File: config.mk
export PLATFORM = asap7
export DESIGN_NAME = fft_result_streamer
export DESIGN_NICKNAME = d
export VERILOG_FILES = /design/src/rtl/fft_result_streamer.sv
export SDC_FILE = /design/constraint.sdc
export NUM_CORES = 1
export LEC_CHECK = 0
export ABC_AREA = 0
export BUFFER_PORTS_ARGS = -buffer_cell BUFx4_ASAP7_75t_R
export CAP_MARGIN = 0
export CORE_UTILIZATION = 50
export CORNER = BC
export DETAILED_ROUTE_END_ITERATION = 7
export GPL_ROUTABILITY_DRIVEN = 0
export PLACE_DENSITY = 0.78
export SYNTH_ARGS = -nofsm -noshare
export SYNTH_HDL_FRONTEND = slang
export SYNTH_SLANG_ARGS = --single-unit
File: constraint.sdc
# times in ps, capacitances in fF
create_clock -name clk -period 160 [get_ports clk]
set_input_delay 8 -clock clk [delete_from_list [all_inputs] [get_ports clk]]
set_output_delay 8 -clock clk [all_outputs]
set_load 2 [all_outputs]
File: src/rtl/fft_result_streamer.sv
// ============================================================================
// Module   : fft_result_streamer
// Purpose  : Buffers one 4-bin complex FFT result and streams it as 8 bytes
//            over a valid/ready interface with frame markers and overrun flag.
// Revision : 1.0
// ============================================================================
`timescale 1ns/1ps
`default_nettype none

module fft_result_streamer #(
    parameter int SCALE_SHIFT  = 0,
    parameter int BITREV_ORDER = 0
) (
    input  logic       clk,
    input  logic       rst_n,
    input  logic       ena,
    input  logic       capture,
    input  logic [7:0] in0_real,
    input  logic [7:0] in0_imag,
    input  logic [7:0] in1_real,
    input  logic [7:0] in1_imag,
    input  logic [7:0] in2_real,
    input  logic [7:0] in2_imag,
    input  logic [7:0] in3_real,
    input  logic [7:0] in3_imag,
    output logic [7:0] out_data,
    output logic       out_valid,
    input  logic       out_ready,
    output logic       out_first,
    output logic       out_last,
    output logic       busy,
    output logic       overrun,
    input  logic       clear_overrun
);

    typedef enum logic [0:0] {
        IDLE = 1'b0,
        SEND = 1'b1
    } state_t;

    state_t state;
    state_t state_next;

    logic signed [7:0] raw_re    [4];
    logic signed [7:0] raw_im    [4];
    logic signed [7:0] scaled_re [4];
    logic signed [7:0] scaled_im [4];
    logic        [7:0] frame_in  [8];
    logic        [7:0] frame_buf [8];
    logic        [2:0] byte_idx;

    logic xfer;
    logic load;
    logic advance;
    logic finish;
    logic drop;

    assign raw_re[0] = in0_real;
    assign raw_im[0] = in0_imag;
    assign raw_re[1] = in1_real;
    assign raw_im[1] = in1_imag;
    assign raw_re[2] = in2_real;
    assign raw_im[2] = in2_imag;
    assign raw_re[3] = in3_real;
    assign raw_im[3] = in3_imag;

    generate
        for (genvar i = 0; i < 4; i++) begin : g_scale
            assign scaled_re[i] = raw_re[i] >>> SCALE_SHIFT;
            assign scaled_im[i] = raw_im[i] >>> SCALE_SHIFT;
        end
    endgenerate

    // The buffer is kept in transmit order, so bin reordering costs only wiring.
    generate
        for (genvar b = 0; b < 8; b++) begin : g_order
            localparam int SLOT = b / 2;
            localparam int BIN  = (BITREV_ORDER != 0) ? ((SLOT % 2) * 2 + SLOT / 2) : SLOT;
            if (b % 2 == 0) begin : g_real
                assign frame_in[b] = scaled_re[BIN];
            end else begin : g_imag
                assign frame_in[b] = scaled_im[BIN];
            end
        end
    endgenerate

    assign busy      = (state == SEND);
    assign out_valid = busy && ena;
    assign out_first = out_valid && (byte_idx == 3'd0);
    assign out_last  = out_valid && (byte_idx == 3'd7);
    assign xfer      = out_valid && out_ready;

    always_ff @(posedge clk or negedge rst_n) begin
        if (!rst_n) begin
            state <= IDLE;
        end else if (ena) begin
            state <= state_next;
        end
    end

    always_comb begin
        state_next = state;
        load       = 1'b0;
        advance    = 1'b0;
        finish     = 1'b0;
        drop       = 1'b0;
        case (state)
            IDLE: begin
                if (ena && capture) begin
                    load       = 1'b1;
                    state_next = SEND;
                end
            end
            SEND: begin
                if (xfer) begin
                    if (byte_idx == 3'd7) begin
                        // A capture on the closing transfer chains the next frame.
                        if (capture) begin
                            load = 1'b1;
                        end else begin
                            finish     = 1'b1;
                            state_next = IDLE;
                        end
                    end else begin
                        advance = 1'b1;
                    end
                end
                if (ena && capture && !(xfer && byte_idx == 3'd7)) begin
                    drop = 1'b1;
                end
            end
            default: state_next = IDLE;
        endcase
    end

    always_ff @(posedge clk or negedge rst_n) begin
        if (!rst_n) begin
            for (int i = 0; i < 8; i++) begin
                frame_buf[i] <= 8'h00;
            end
            byte_idx <= 3'd0;
            out_data <= 8'h00;
            overrun  <= 1'b0;
        end else if (ena) begin
            if (load) begin
                for (int i = 0; i < 8; i++) begin
                    frame_buf[i] <= frame_in[i];
                end
                byte_idx <= 3'd0;
                out_data <= frame_in[0];
            end else if (advance) begin
                byte_idx <= byte_idx + 3'd1;
                out_data <= frame_buf[byte_idx + 3'd1];
            end else if (finish) begin
                byte_idx <= 3'd0;
                out_data <= 8'h00;
            end

            if (drop) begin
                overrun <= 1'b1;
            end else if (clear_overrun) begin
                overrun <= 1'b0;
            end
        end
    end

endmodule

`default_nettype wire

File: asap7_excerpts/config.mk
# Some lines of asap7/config.mk
# A value set with ?= is a default, which the design's own settings replace.
export DONT_USE_CELLS          = *x1p*_ASAP7* *xp*_ASAP7*
export DONT_USE_CELLS          += SDF* ICG*
export PLACE_DENSITY ?= 0.60
export MIN_ROUTING_LAYER       ?= M2
export MIN_CLK_ROUTING_LAYER   ?= M4
export MAX_ROUTING_LAYER       ?= M7
File: asap7_excerpts/tech.lef
# Some lines of asap7/lef/asap7_tech_1x_201209.lef
LAYER M1
  TYPE ROUTING ;
  DIRECTION VERTICAL ;
  PITCH 0.036 ;
  WIDTH 0.018 ;
END M1
LAYER M2
  TYPE ROUTING ;
  DIRECTION HORIZONTAL ;
  WIDTH 0.018 ;
  PITCH 0.045 0.036 ;
END M2
LAYER M3
  TYPE ROUTING ;
  DIRECTION VERTICAL ;
  PITCH 0.036 ;
  WIDTH 0.018 ;
END M3
LAYER M4
  TYPE ROUTING ;
  DIRECTION HORIZONTAL ;
  PITCH 0.048 ;
  WIDTH 0.024 ;
END M4
LAYER M5
  TYPE ROUTING ;
  DIRECTION VERTICAL ;
  PITCH 0.048 ;
  WIDTH 0.024 ;
END M5
LAYER M6
  TYPE ROUTING ;
  DIRECTION HORIZONTAL ;
  PITCH 0.064 ;
  WIDTH 0.032 ;
END M6
LAYER M7
  TYPE ROUTING ;
  DIRECTION VERTICAL ;
  PITCH 0.064 ;
  WIDTH 0.032 ;
  TYPE ROUTING ;
  DIRECTION VERTICAL ;
END M7
# Some lines of asap7/lef/asap7sc7p5t_28_R_1x_220121a.lef
SITE asap7sc7p5t
  CLASS CORE ;
  SIZE 0.054 BY 0.270 ;
END asap7sc7p5t
File: asap7_excerpts/setRC.tcl
# Some lines of asap7/setRC.tcl
# kohm/um and fF/um, for estimates until the routed wires are extracted.
set_layer_rc -layer M2 -resistance 4.62311E-02 -capacitance 1.84542E-01
set_layer_rc -layer M3 -resistance 3.63251E-02 -capacitance 1.53955E-01
set_layer_rc -layer M4 -resistance 2.03083E-02 -capacitance 1.89434E-01
set_layer_rc -layer M5 -resistance 1.93005E-02 -capacitance 1.71593E-01
set_layer_rc -layer M6 -resistance 1.18619E-02 -capacitance 1.76146E-01
set_layer_rc -layer M7 -resistance 1.25311E-02 -capacitance 1.47030E-01
set_wire_rc -signal -resistance 3.23151E-02 -capacitance 1.73323E-01
set_wire_rc -clock -resistance 5.13971E-02 -capacitance 1.44549E-01
File: asap7_excerpts/cells.lib
/* An excerpt, not the whole library; the values are those that the flow read. It holds, for a
   selection of cell families, the type with the most instances after synthesis (run 1). Some cells
   of the worst setup path after layout (run 1) are included. Some of that path's arcs have their
   delay table, in full. Of an arc's conditions, only those that set its delay on the path are kept.
   The other tables are samples, cut to their first index points. All files have the units and
   conditions of the first. Other cells, attributes and tables are omitted. */
/* asap7/lib/NLDM/asap7sc7p5t_AO_RVT_FF_nldm_211120.lib.gz */
library (asap7sc7p5t_AO_RVT_FF_nldm_211120) {
  delay_model : table_lookup;
  capacitive_load_unit (1,ff);
  leakage_power_unit : "1pW";
  time_unit : "1ps";
  voltage_unit : "1V";
  nom_temperature : 0;
  nom_voltage : 0.77;
  operating_conditions (PVT_0P77V_0C) {
    process : 1;
    temperature : 0;
    voltage : 0.77;
  }
  lu_table_template (delay_template_7x7_x1) {
    variable_1 : input_net_transition;
    variable_2 : total_output_net_capacitance;
  }
  power_lut_template (power_template_7x7_x1) {
    variable_1 : input_transition_time;
    variable_2 : total_output_net_capacitance;
  }
  cell (AO21x1_ASAP7_75t_R) {
    area : 0.08748;
    pin (Y) {
      direction : output;
      function : "(A1 * A2) + (B)";
      timing () {
        related_pin : "B";
        timing_sense : positive_unate;
        timing_type : combinational;
        when : "(!A1 * A2)";
        cell_rise (delay_template_7x7_x1) {
          index_1 ("5, 10, 20, 40, 80, 160, 320");
          index_2 ("0.72, 1.44, 2.88, 5.76, 11.52, 23.04, 46.08");
          values ( \
            "10.343, 12.4777, 16.3956, 24.0208, 39.1377, 69.298, 129.574", \
            "11.8318, 13.9384, 17.8686, 25.4949, 40.6422, 70.8095, 131.094", \
            "13.9533, 16.1035, 20.0729, 27.7224, 42.8609, 73.0289, 133.312", \
            "16.7949, 18.9545, 22.9151, 30.5959, 45.7958, 75.9679, 136.258", \
            "20.3276, 22.5761, 26.5879, 34.2678, 49.4493, 79.7124, 140.036", \
            "24.4726, 26.9243, 31.0385, 38.7229, 53.9251, 84.197, 144.622", \
            "28.6874, 31.5124, 35.9731, 43.7917, 58.9716, 89.3005, 149.705" \
          );
        }
      }
    }
    pin (A1) {
      direction : input;
      capacitance : 0.620008;
    }
    pin (A2) {
      direction : input;
      capacitance : 0.634173;
    }
    pin (B) {
      direction : input;
      capacitance : 0.634463;
    }
  }
  cell (AOI21x1_ASAP7_75t_R) {
    area : 0.11664;
    leakage_power () {
      value : 80.7926;
    }
    pin (Y) {
      direction : output;
      function : "(!A1 * !B) + (!A2 * !B)";
      internal_power () {
        related_pin : "B";
        when : "(!A1 * !A2)";
        rise_power (power_template_7x7_x1) {
          index_1 ("5, 10");
          index_2 ("0.36, 0.72, 1.44");
          values ( \
            "0.3248, 0.329582, 0.334552", \
            "0.319334, 0.321987, 0.326667" \
          );
        }
      }
    }
    pin (A1) {
      direction : input;
      capacitance : 1.23979;
    }
    pin (A2) {
      direction : input;
      capacitance : 1.08977;
    }
    pin (B) {
      direction : input;
      capacitance : 1.24162;
    }
  }
}
/* asap7/lib/NLDM/asap7sc7p5t_INVBUF_RVT_FF_nldm_220122.lib.gz */
library (asap7sc7p5t_INVBUF_RVT_FF_nldm_211120) {
  lu_table_template (delay_template_7x7_x1) {
    variable_1 : input_net_transition;
    variable_2 : total_output_net_capacitance;
  }
  cell (BUFx2_ASAP7_75t_R) {
    area : 0.0729;
    leakage_power () {
      value : 86.9786;
    }
    pin (Y) {
      direction : output;
      function : "A";
    }
    pin (A) {
      direction : input;
      capacitance : 0.577042;
    }
  }
  cell (BUFx6f_ASAP7_75t_R) {
    area : 0.1458;
    pin (Y) {
      direction : output;
      function : "A";
      timing () {
        related_pin : "A";
        timing_sense : positive_unate;
        timing_type : combinational;
        cell_rise (delay_template_7x7_x1) {
          index_1 ("5, 10, 20, 40, 80, 160, 320");
          index_2 ("2.88, 5.76, 11.52, 23.04, 46.08, 92.16, 184.32");
          values ( \
            "11.1796, 12.8783, 15.8158, 21.211, 31.6714, 52.4367, 93.878", \
            "12.7552, 14.4453, 17.3573, 22.7503, 33.1754, 54.0266, 95.4381", \
            "15.2904, 17.0001, 19.9247, 25.3504, 35.7968, 56.5456, 97.9057", \
            "18.7636, 20.5212, 23.5191, 28.9429, 39.4394, 60.216, 101.649", \
            "23.2679, 25.1298, 28.2278, 33.6601, 44.03, 64.9119, 106.453", \
            "28.7549, 30.8306, 34.1025, 39.6278, 50.11, 70.8639, 112.367", \
            "34.8474, 37.2272, 40.9109, 46.8083, 57.3144, 77.7961, 119.399" \
          );
        }
      }
    }
    pin (A) {
      direction : input;
      capacitance : 1.33316;
    }
  }
  cell (INVx1_ASAP7_75t_R) {
    area : 0.04374;
    leakage_power () {
      value : 32.6162;
    }
    pin (Y) {
      direction : output;
      function : "!A";
    }
    pin (A) {
      direction : input;
      capacitance : 0.683716;
    }
  }
}
/* asap7/lib/NLDM/asap7sc7p5t_SEQ_RVT_FF_nldm_220123.lib */
library (asap7sc7p5t_SEQ_RVT_FF_nldm_220123) {
  power_lut_template (passive_power_template_7x1) {
    variable_1 : input_transition_time;
  }
  cell (DFFASRHQNx1_ASAP7_75t_R) {
    area : 0.37908;
    leakage_power () {
      value : 190.671;
    }
    pin (QN) {
      direction : output;
      function : "IQN";
    }
    pin (CLK) {
      direction : input;
      capacitance : 0.503152;
      internal_power () {
        when : "(!D * !RESETN * !SETN * !QN)";
        rise_power (passive_power_template_7x1) {
          index_1 ("5, 10");
          values ( \
            "0.3345, 0.32966" \
          );
        }
      }
    }
    pin (D) {
      direction : input;
      capacitance : 0.623429;
    }
    pin (RESETN) {
      direction : input;
      capacitance : 0.802909;
    }
    pin (SETN) {
      direction : input;
      capacitance : 1.16446;
    }
    ff (IQN,IQNN) {
      clear : "!SETN";
      clocked_on : "CLK";
      next_state : "!D";
      preset : "!RESETN";
    }
  }
}
==> Cells and area after synthesis (run 1), for the excerpt's cell types <==
{ "synth_cells_by_type": {"columns": ["cell_type", "count", "area_um2"], "rows": [
  ["DFFASRHQNx1", 69, 26.157],
  ["AOI21x1", 65, 7.582],
  ["AO21x1", 61, 5.336],
  ["BUFx2", 16, 1.166],
  ["INVx1", 16, 0.700],
  ["BUFx6f", 8, 1.166],
  ["types not in the excerpt (21)", 87, 10.468],
  ["total", 322, 52.575]
]} }

==> Cell delays on the worst setup path of the routed design (run 1) <==
Extracted parasitics: loads include the wires, and delays are computed at the effective capacitance, not at the whole load.
{ "layout_launch": {"path_type": "reg-to-reg", "launch_clock_arrival_ps": 45.5} }
{ "layout_arcs": {"columns": ["cell_type", "arc", "edges", "wire_delay_in_ps", "in_slew_ps", "load_cap_fF", "arc_delay_ps", "t_out_ps"], "rows": [
  ["DFFASRHQNx1", "CLK to QN", "rise to fall", 0.0, 24.7, 1.52, 46.1, 91.6],
  ["BUFx3", "A to Y", "fall to fall", 0.1, 19.6, 5.13, 19.9, 111.6],
  ["NOR3x2", "B to Y", "fall to rise", 1.4, 13.6, 2.53, 11.8, 124.7],
  ["AO21x2", "A1 to Y", "rise to rise", 0.2, 14.8, 8.62, 27.4, 152.3],
  ["BUFx6f", "A to Y", "rise to rise", 0.3, 30.4, 20.49, 22.2, 174.8],
  ["AND3x1", "B to Y", "rise to rise", 7.7, 35.7, 0.75, 21.8, 204.3],
  ["AO21x1", "B to Y", "rise to rise", 0.1, 10.4, 0.87, 12.3, 216.7]
]} }
{ "layout_capture": {"t_arrival_ps": 216.8, "t_required_ps": 193.0, "path_slack_ps": -23.9} }

==> impl_metrics.json, run 1 <==
{
  "syn2layout_area_growth_pct": 57.4,
  "synth_area_um2": 52.6,
  "final_cell_mix": "187 x BUFx2, 80 x BUFx4, 69 x DFFASRHQNx1, 69 x TIEHIx1, 65 x AOI21x1",
  "cap_violations": 0,
  "ios": 83,
  "vdd.ir_drop.worst_mv": 16.5,
  "crit_chain": "BUFx3 > NOR3x2 > AO21x2 > BUFx6f > AND3x1 > AO21x1",
  "cp_data_required_time_ps": 193,
  "diodes": 0,
  "crit_family": "flip-flops",
  "fillers": 376,
  "cp.arrival_ps": 217,
  "start_kind": "flip-flop",
  "fp.dieW_um": 12.3,
  "whs_ps": 2.34,
  "hpwl_um": 882,
  "first_iter_violations": 120,
  "status": "complete, but fails checks",
  "overflow": 0,
  "ant_nets": 0,
  "grtUsagem4": 0.0348,
  "top_usage_layer": "M2",
  "finalClockSkew_ps": 4.11,
  "grt_max_degree": 70,
  "cts_tree": "done",
  "drive_gt1_frac": 0.542,
  "die_h_um": 12.3,
  "yosysUniqueCellTypes": 27,
  "io_buffer_count": 82,
  "rsz0062_at_grt": "true",
  "min_path_type": "in -> reg",
  "critical_path_class": "reg -> reg",
  "grt_pass1_vias": 4384,
  "ys_ff_latch": 69,
  "core_area_um2": 102,
  "final_common_cell": "BUFx2",
  "worst_pin_slew_ps": 139,
  "num_vias": 4903,
  "drc": 0,
  "cts_buffer_depth": 2,
  "end_kind": "flip-flop",
  "finalSetupViolCount": 68,
  "slew_violations": 0,
  "powerDensity_nw_per_um2": 42000,
  "numCtsBuffers": 9,
  "drt-total-wl_um": 1430,
  "root_buffer": "BUFx2",
  "die_area_um2": 150,
  "cpPeakStageDelay_ps": 46,
  "m2_usage": 0.241,
  "final.period_utilization": 1.15,
  "crit_fanout": 15,
  "viasPerCell": 6.61,
  "wl_per_cell_um": 1.92,
  "clk_pin_slew_ps": 25,
  "yosysWarnings": 1,
  "fmax_mhz": 5440,
  "hold_viol": 0,
  "use_m3": 0.229,
  "grt_pass1_wl_um": 2120,
  "violations": "negative setup slack",
  "num_rows": 37,
  "max_slew_margin": 0.566,
  "leakagePower_nw": 41.1,
  "first_pass_iters": 4,
  "grt_usage": 0.110,
  "fin_nets": 734,
  "syn_inst": 322,
  "fin_crit_ps": 184,
  "yosysSeqAreaShare": 0.498,
  "cp_num_buf_inv": 2,
  "insertion_delay_ps": 46,
  "finalWorstSetupSlack_ps": -23.9,
  "crit_path_top_delay_cell": "DFFASRHQNx1",
  "place_ws_ps": -19.7,
  "start_util": 0.516,
  "syn_area_per_cell_um2": 0.163,
  "cts_max_level": 3,
  "cts.sinks": 69
}
[layout make-up]
class	instances	area [um2]	area share
sequential	69	26.2	0.316
timing repair buffer	293	26.1	0.315
multi-input combinational	206	23.0	0.278
tie	69	3.02	0.0365
tap	74	2.16	0.0261
clock buffer	15	1.56	0.0189
inverter	16	0.802	0.00969
[cells in the mapped netlist, drive strengths merged]
library cell / instances / area, um2
DFFASRHQN: 69 / 26.2
AO222: 7 / 1.22
TIEHI: 1 / 0.0437
OA31: 1 / 0.219
AND2: 13 / 1.20
OR5: 1 / 0.117
AOI211: 8 / 1.40
NOR2: 1 / 0.0875
NOR3: 1 / 0.292
INV: 16 / 0.700
AO32: 1 / 0.117
OR4: 1 / 0.102
AOI21: 65 / 7.58
OA22: 8 / 1.17
BUF: 31 / 2.97
OA211: 9 / 1.05
NAND2: 5 / 0.437
AND4: 8 / 0.816
AND3: 5 / 0.437
OR3: 2 / 0.175
AO211: 1 / 0.233
AO21: 68 / 6.05
[registers in the layout, summed over array words and instances, names as in the netlist]
name and count:
out_data 8, busy 1, frame_buf 56, overrun 1
byte_idx 3
[per-layer routing]
layer  vias to the layer above  wire, um
M7                           -         0
M6                           0         0
M5                           0        58
M4                          60       154
M3                         428       753
M2                        2632       460
M1                        1783         -
[metrics by stage]
step	instances	TNS (ps)	power, mW	cell area [um2]	util
after floorplan	390	-544	2.51	55.7	-
after global routing	742	-1456	3.56	82.7	0.812
after CTS	679	-988	3.38	77.5	0.760
after detailed placement	537	-766	2.82	66.1	0.648
final	742	-1284	3.47	82.7	0.812
after global placement	537	-658	2.81	66.1	0.648
[what timing repair did]
action | in CTS | in global routing
endpoints found under the setup margin | 70 | 69
gates resized for setup | 13 | 16
setup buffers | 9 | 2
pin swaps | 23 | 15
gates cloned | 4 | 0
endpoints found under the hold margin | 137 | 120
hold buffers | 114 | 62
[final timing paths]
check | from | end | slack, ps | cells after the start
worst max-delay path | byte_idx[1]$_DFFE_PN0P_ | frame_buf[47]$_DFFE_PN0P_ | -24 | 6
worst min-delay path | in1_real[2] | frame_buf[42]$_DFFE_PN0P_ | 2 | 4
worst max register to register | byte_idx[1]$_DFFE_PN0P_ | frame_buf[47]$_DFFE_PN0P_ | -24 | 6
worst min register to register | frame_buf[32]$_DFFE_PN0P_ | frame_buf[32]$_DFFE_PN0P_ | 49 | 2
max in group asynchronous | rst_n | frame_buf[29]$_DFFE_PN0P_ | 92 | 5
min in group asynchronous | rst_n | frame_buf[44]$_DFFE_PN0P_ | 4 | 4
[logic make-up (layout without fill, tap and decap cells)]
group                  count (synthesis)  count (layout)  synth area share
DFF                                   69              69             0.498
and+or+nand+nor                       37              38            0.0696
buffers and inverters                 47             324            0.0699
AOI/OAI and AO/OA                    168             168             0.362
other                                  1              69          0.000832
[worst reg2reg max path, delay by kind of cell (launching register included)]
family / cells / stage delay, ps
compound gates: 2 / 40
simple gates: 2 / 43
buf+inv: 2 / 42
flops: 1 / 46
[report_power, final]
part           leakage (nW)  switching, mW  internal (mW)  total (mW)
sequential             8.19          0.286           1.14        1.43
combinational          31.7          0.689          0.915        1.60
clock                  1.16          0.223          0.216       0.439
total                  41.1           1.20           2.27        3.47
Power figures use the tool's default switching activity.
==> run 2: changes to the inputs <==
--- a/config.mk
+++ b/config.mk
@@ -12,6 +12,7 @@
 export CORNER = BC
 export DETAILED_ROUTE_END_ITERATION = 7
 export GPL_ROUTABILITY_DRIVEN = 0
+export GPL_TIMING_DRIVEN = 0
 export PLACE_DENSITY = 0.78
 export SYNTH_ARGS = -nofsm -noshare
 export SYNTH_HDL_FRONTEND = slang
==> impl_metrics.json, run 2 (same netlist as run 1, synthesis figures left out) <==
{
  "status": "complete, but fails checks",
  "violations": "negative setup slack",
  "hpwl_um": 880,
  "rsz0062_at_grt": "true",
  "wl_m3_um": 800,
  "drive_gt1_frac": 0.556,
  "p_sw_mw": 1.22,
  "min_path_type": "in -> async",
  "crit_path_top_delay_cell": "DFFASRHQNx1",
  "ant_nets": 0,
  "grt_pass1_wl_um": 2110,
  "first_pass_iters": 4,
  "cap_violations": 0,
  "vdd.ir_drop.worst_mv": 19.5,
  "end_kind": "flip-flop",
  "grt_max_degree": 42,
  "final.period_utilization": 1.18,
  "drc": 0,
  "first_iter_violations": 83,
  "place_ws_ps": -24.3,
  "num_vias": 4976,
  "finalSetupViolCount": 68,
  "drt-total-wl_um": 1490,
  "ios": 83,
  "diodes": 0,
  "pwr-share-clk": 0.114,
  "fmax_mhz": 5280,
  "final_cell_mix": "203 x BUFx2, 77 x BUFx4, 69 x DFFASRHQNx1, 69 x TIEHIx1, 65 x AOI21x1",
  "cts_buffer_depth": 2,
  "utilization": 0.835,
  "grt_usage": 0.111,
  "root_buffer": "BUFx2",
  "worst_pin_slew_ps": 130,
  "grt_pass1_vias": 4542,
  "crit_chain": "BUFx6f > NOR3x2 > AO21x2 > AND2x4 > BUFx6f > BUFx6f > AO21x2",
  "final_common_cell": "BUFx2",
  "whs_ps": 1.59,
  "insertion_delay_ps": 48,
  "cp_num_buf_inv": 3,
  "cpPeakStageDelay_ps": 46,
  "p_comb_frac": 0.476,
  "numCtsBuffers": 9,
  "fp.dieW_um": 12.3,
  "cts_max_level": 3,
  "cts_tree": "done",
  "m4_length_um": 182,
  "finalSetupTns_ps": -1363,
  "crit_top_cell": "BUFx6f",
  "num_rows": 37,
  "largest_register_ffs": 56,
  "hold_viol": 0,
  "fin_crit_ps": 189,
  "p_int_mw": 2.24,
  "powerDensity_nw_per_um2": 40500,
  "wl_per_cell_um": 1.96,
  "max_slew_margin": 0.595,
  "largest-register": "frame_buf",
  "fin_nets": 754,
  "finalClockSkew_ps": 5.55,
  "overflow": 0,
  "clk_pin_slew_ps": 28,
  "viasPerCell": 6.52,
  "die_area_um2": 150,
  "seqPwrFrac": 0.410,
  "crit_fanout": 7,
  "syn2layout_area_growth_pct": 62.0,
  "cp_data_required_time_ps": 195,
  "wl_m2_um": 448,
  "start_util": 0.516,
  "cp.arrival_ps": 224,
  "leakagePower_nw": 44.3,
  "core_area_um2": 102,
  "cts.sinks": 69,
  "die_h_um": 12.3,
  "switching_share": 0.352,
  "finalWorstSetupSlack_ps": -29.5,
  "critical_path_class": "reg -> reg",
  "reg_top3": "frame_buf: 56 flops, out_data: 8 flops, byte_idx: 3 flops",
  "io_buffer_count": 81,
  "crit_family": "buffers and inverters",
  "slew_violations": 0,
  "start_kind": "flip-flop"
}
-- run 2: cell types whose count changed in the layout (fill, tap and decap cells not counted), moves of 2 or more --
cell / delta
AND2x2: -2
BUFx12f: +9
INVx3: +2
BUFx2: +16
BUFx4: -3
-- run 2: power by group through the flow --
stage	Combinational (mW)	Clock [mW]	Sequential (mW)
after floorplan	1.12	0	1.39
after global placement	1.37	0	1.42
after detailed placement	1.38	0	1.42
after CTS	1.57	0.390	1.40
after global routing	1.70	0.413	1.43
final	1.64	0.393	1.41
-- run 2: area by class of cell --
class | count | area [um2]
well taps | 74 | 2.16
clock inverters | 3 | 0.233
tie cells | 69 | 3.02
fillers | 379 | 16.8
clock buffers | 13 | 1.15
flip-flops and latches | 69 | 26.2
multi-input cells | 206 | 23.1
repair buffers | 287 | 24.8
inverters | 16 | 0.729
plain buffers | 26 | 3.85
-- run 2: per-stage QoR --
step | power (mW) | std cells | cell area [um2]
floorplan | 2.51 | 390 | 55.7
global placement | 2.79 | 545 | 66.1
detailed placement | 2.81 | 545 | 66.1
CTS | 3.37 | 692 | 79.7
global route | 3.55 | 763 | 85.2
finish | 3.45 | 763 | 85.2
-- run 2: per-layer routing --
| layer | vias to the layer above | part of all wire | global-route usage |
|---|---|---|---|
| M1 | 1823 | - | - |
| M3 | 412 | 0.54 | 0.228 |
| M6 | 2 | 0 | 0 |
| M2 | 2668 | 0.30 | 0.243 |
| M7 | - | 0.0013 | 0 |
| M5 | 2 | 0.039 | 0.0453 |
| M4 | 69 | 0.12 | 0.0265 |
-- run 2: worst paths after layout --
check / start / to / slack, ps / depth (start not counted)
setup / recovery: byte_idx[0]$_DFFE_PN0P_ / frame_buf[18]$_DFFE_PN0P_ / -29 / 7
hold / removal: rst_n / frame_buf[22]$_DFFE_PN0P_ / 2 / 4
setup reg to reg: byte_idx[0]$_DFFE_PN0P_ / frame_buf[18]$_DFFE_PN0P_ / -29 / 7
hold reg to reg: overrun$_DFFE_PN0P_ / overrun$_DFFE_PN0P_ / 48 / 2
max in group asynchronous: rst_n / out_data[3]$_DFFE_PN0P_ / 77 / 5
min in group clk: in3_real[4] / frame_buf[12]$_DFFE_PN0P_ / 2 / 4
-- run 2: worst min-delay path: stages --
cell,delay [ps]
BUFx2,10
BUFx2,11
BUFx2,11
BUFx4,27
-- run 2: repair_timing --
item | in CTS | in global routing
cloned | 6 | 2
resized for setup | 43 | 15
hold endpoints to repair | 137 | 60
hold buffers | 117 | 67
pin swaps | 21 | 16
setup buffers | 9 | 9
endpoints found under the setup margin | 71 | 71
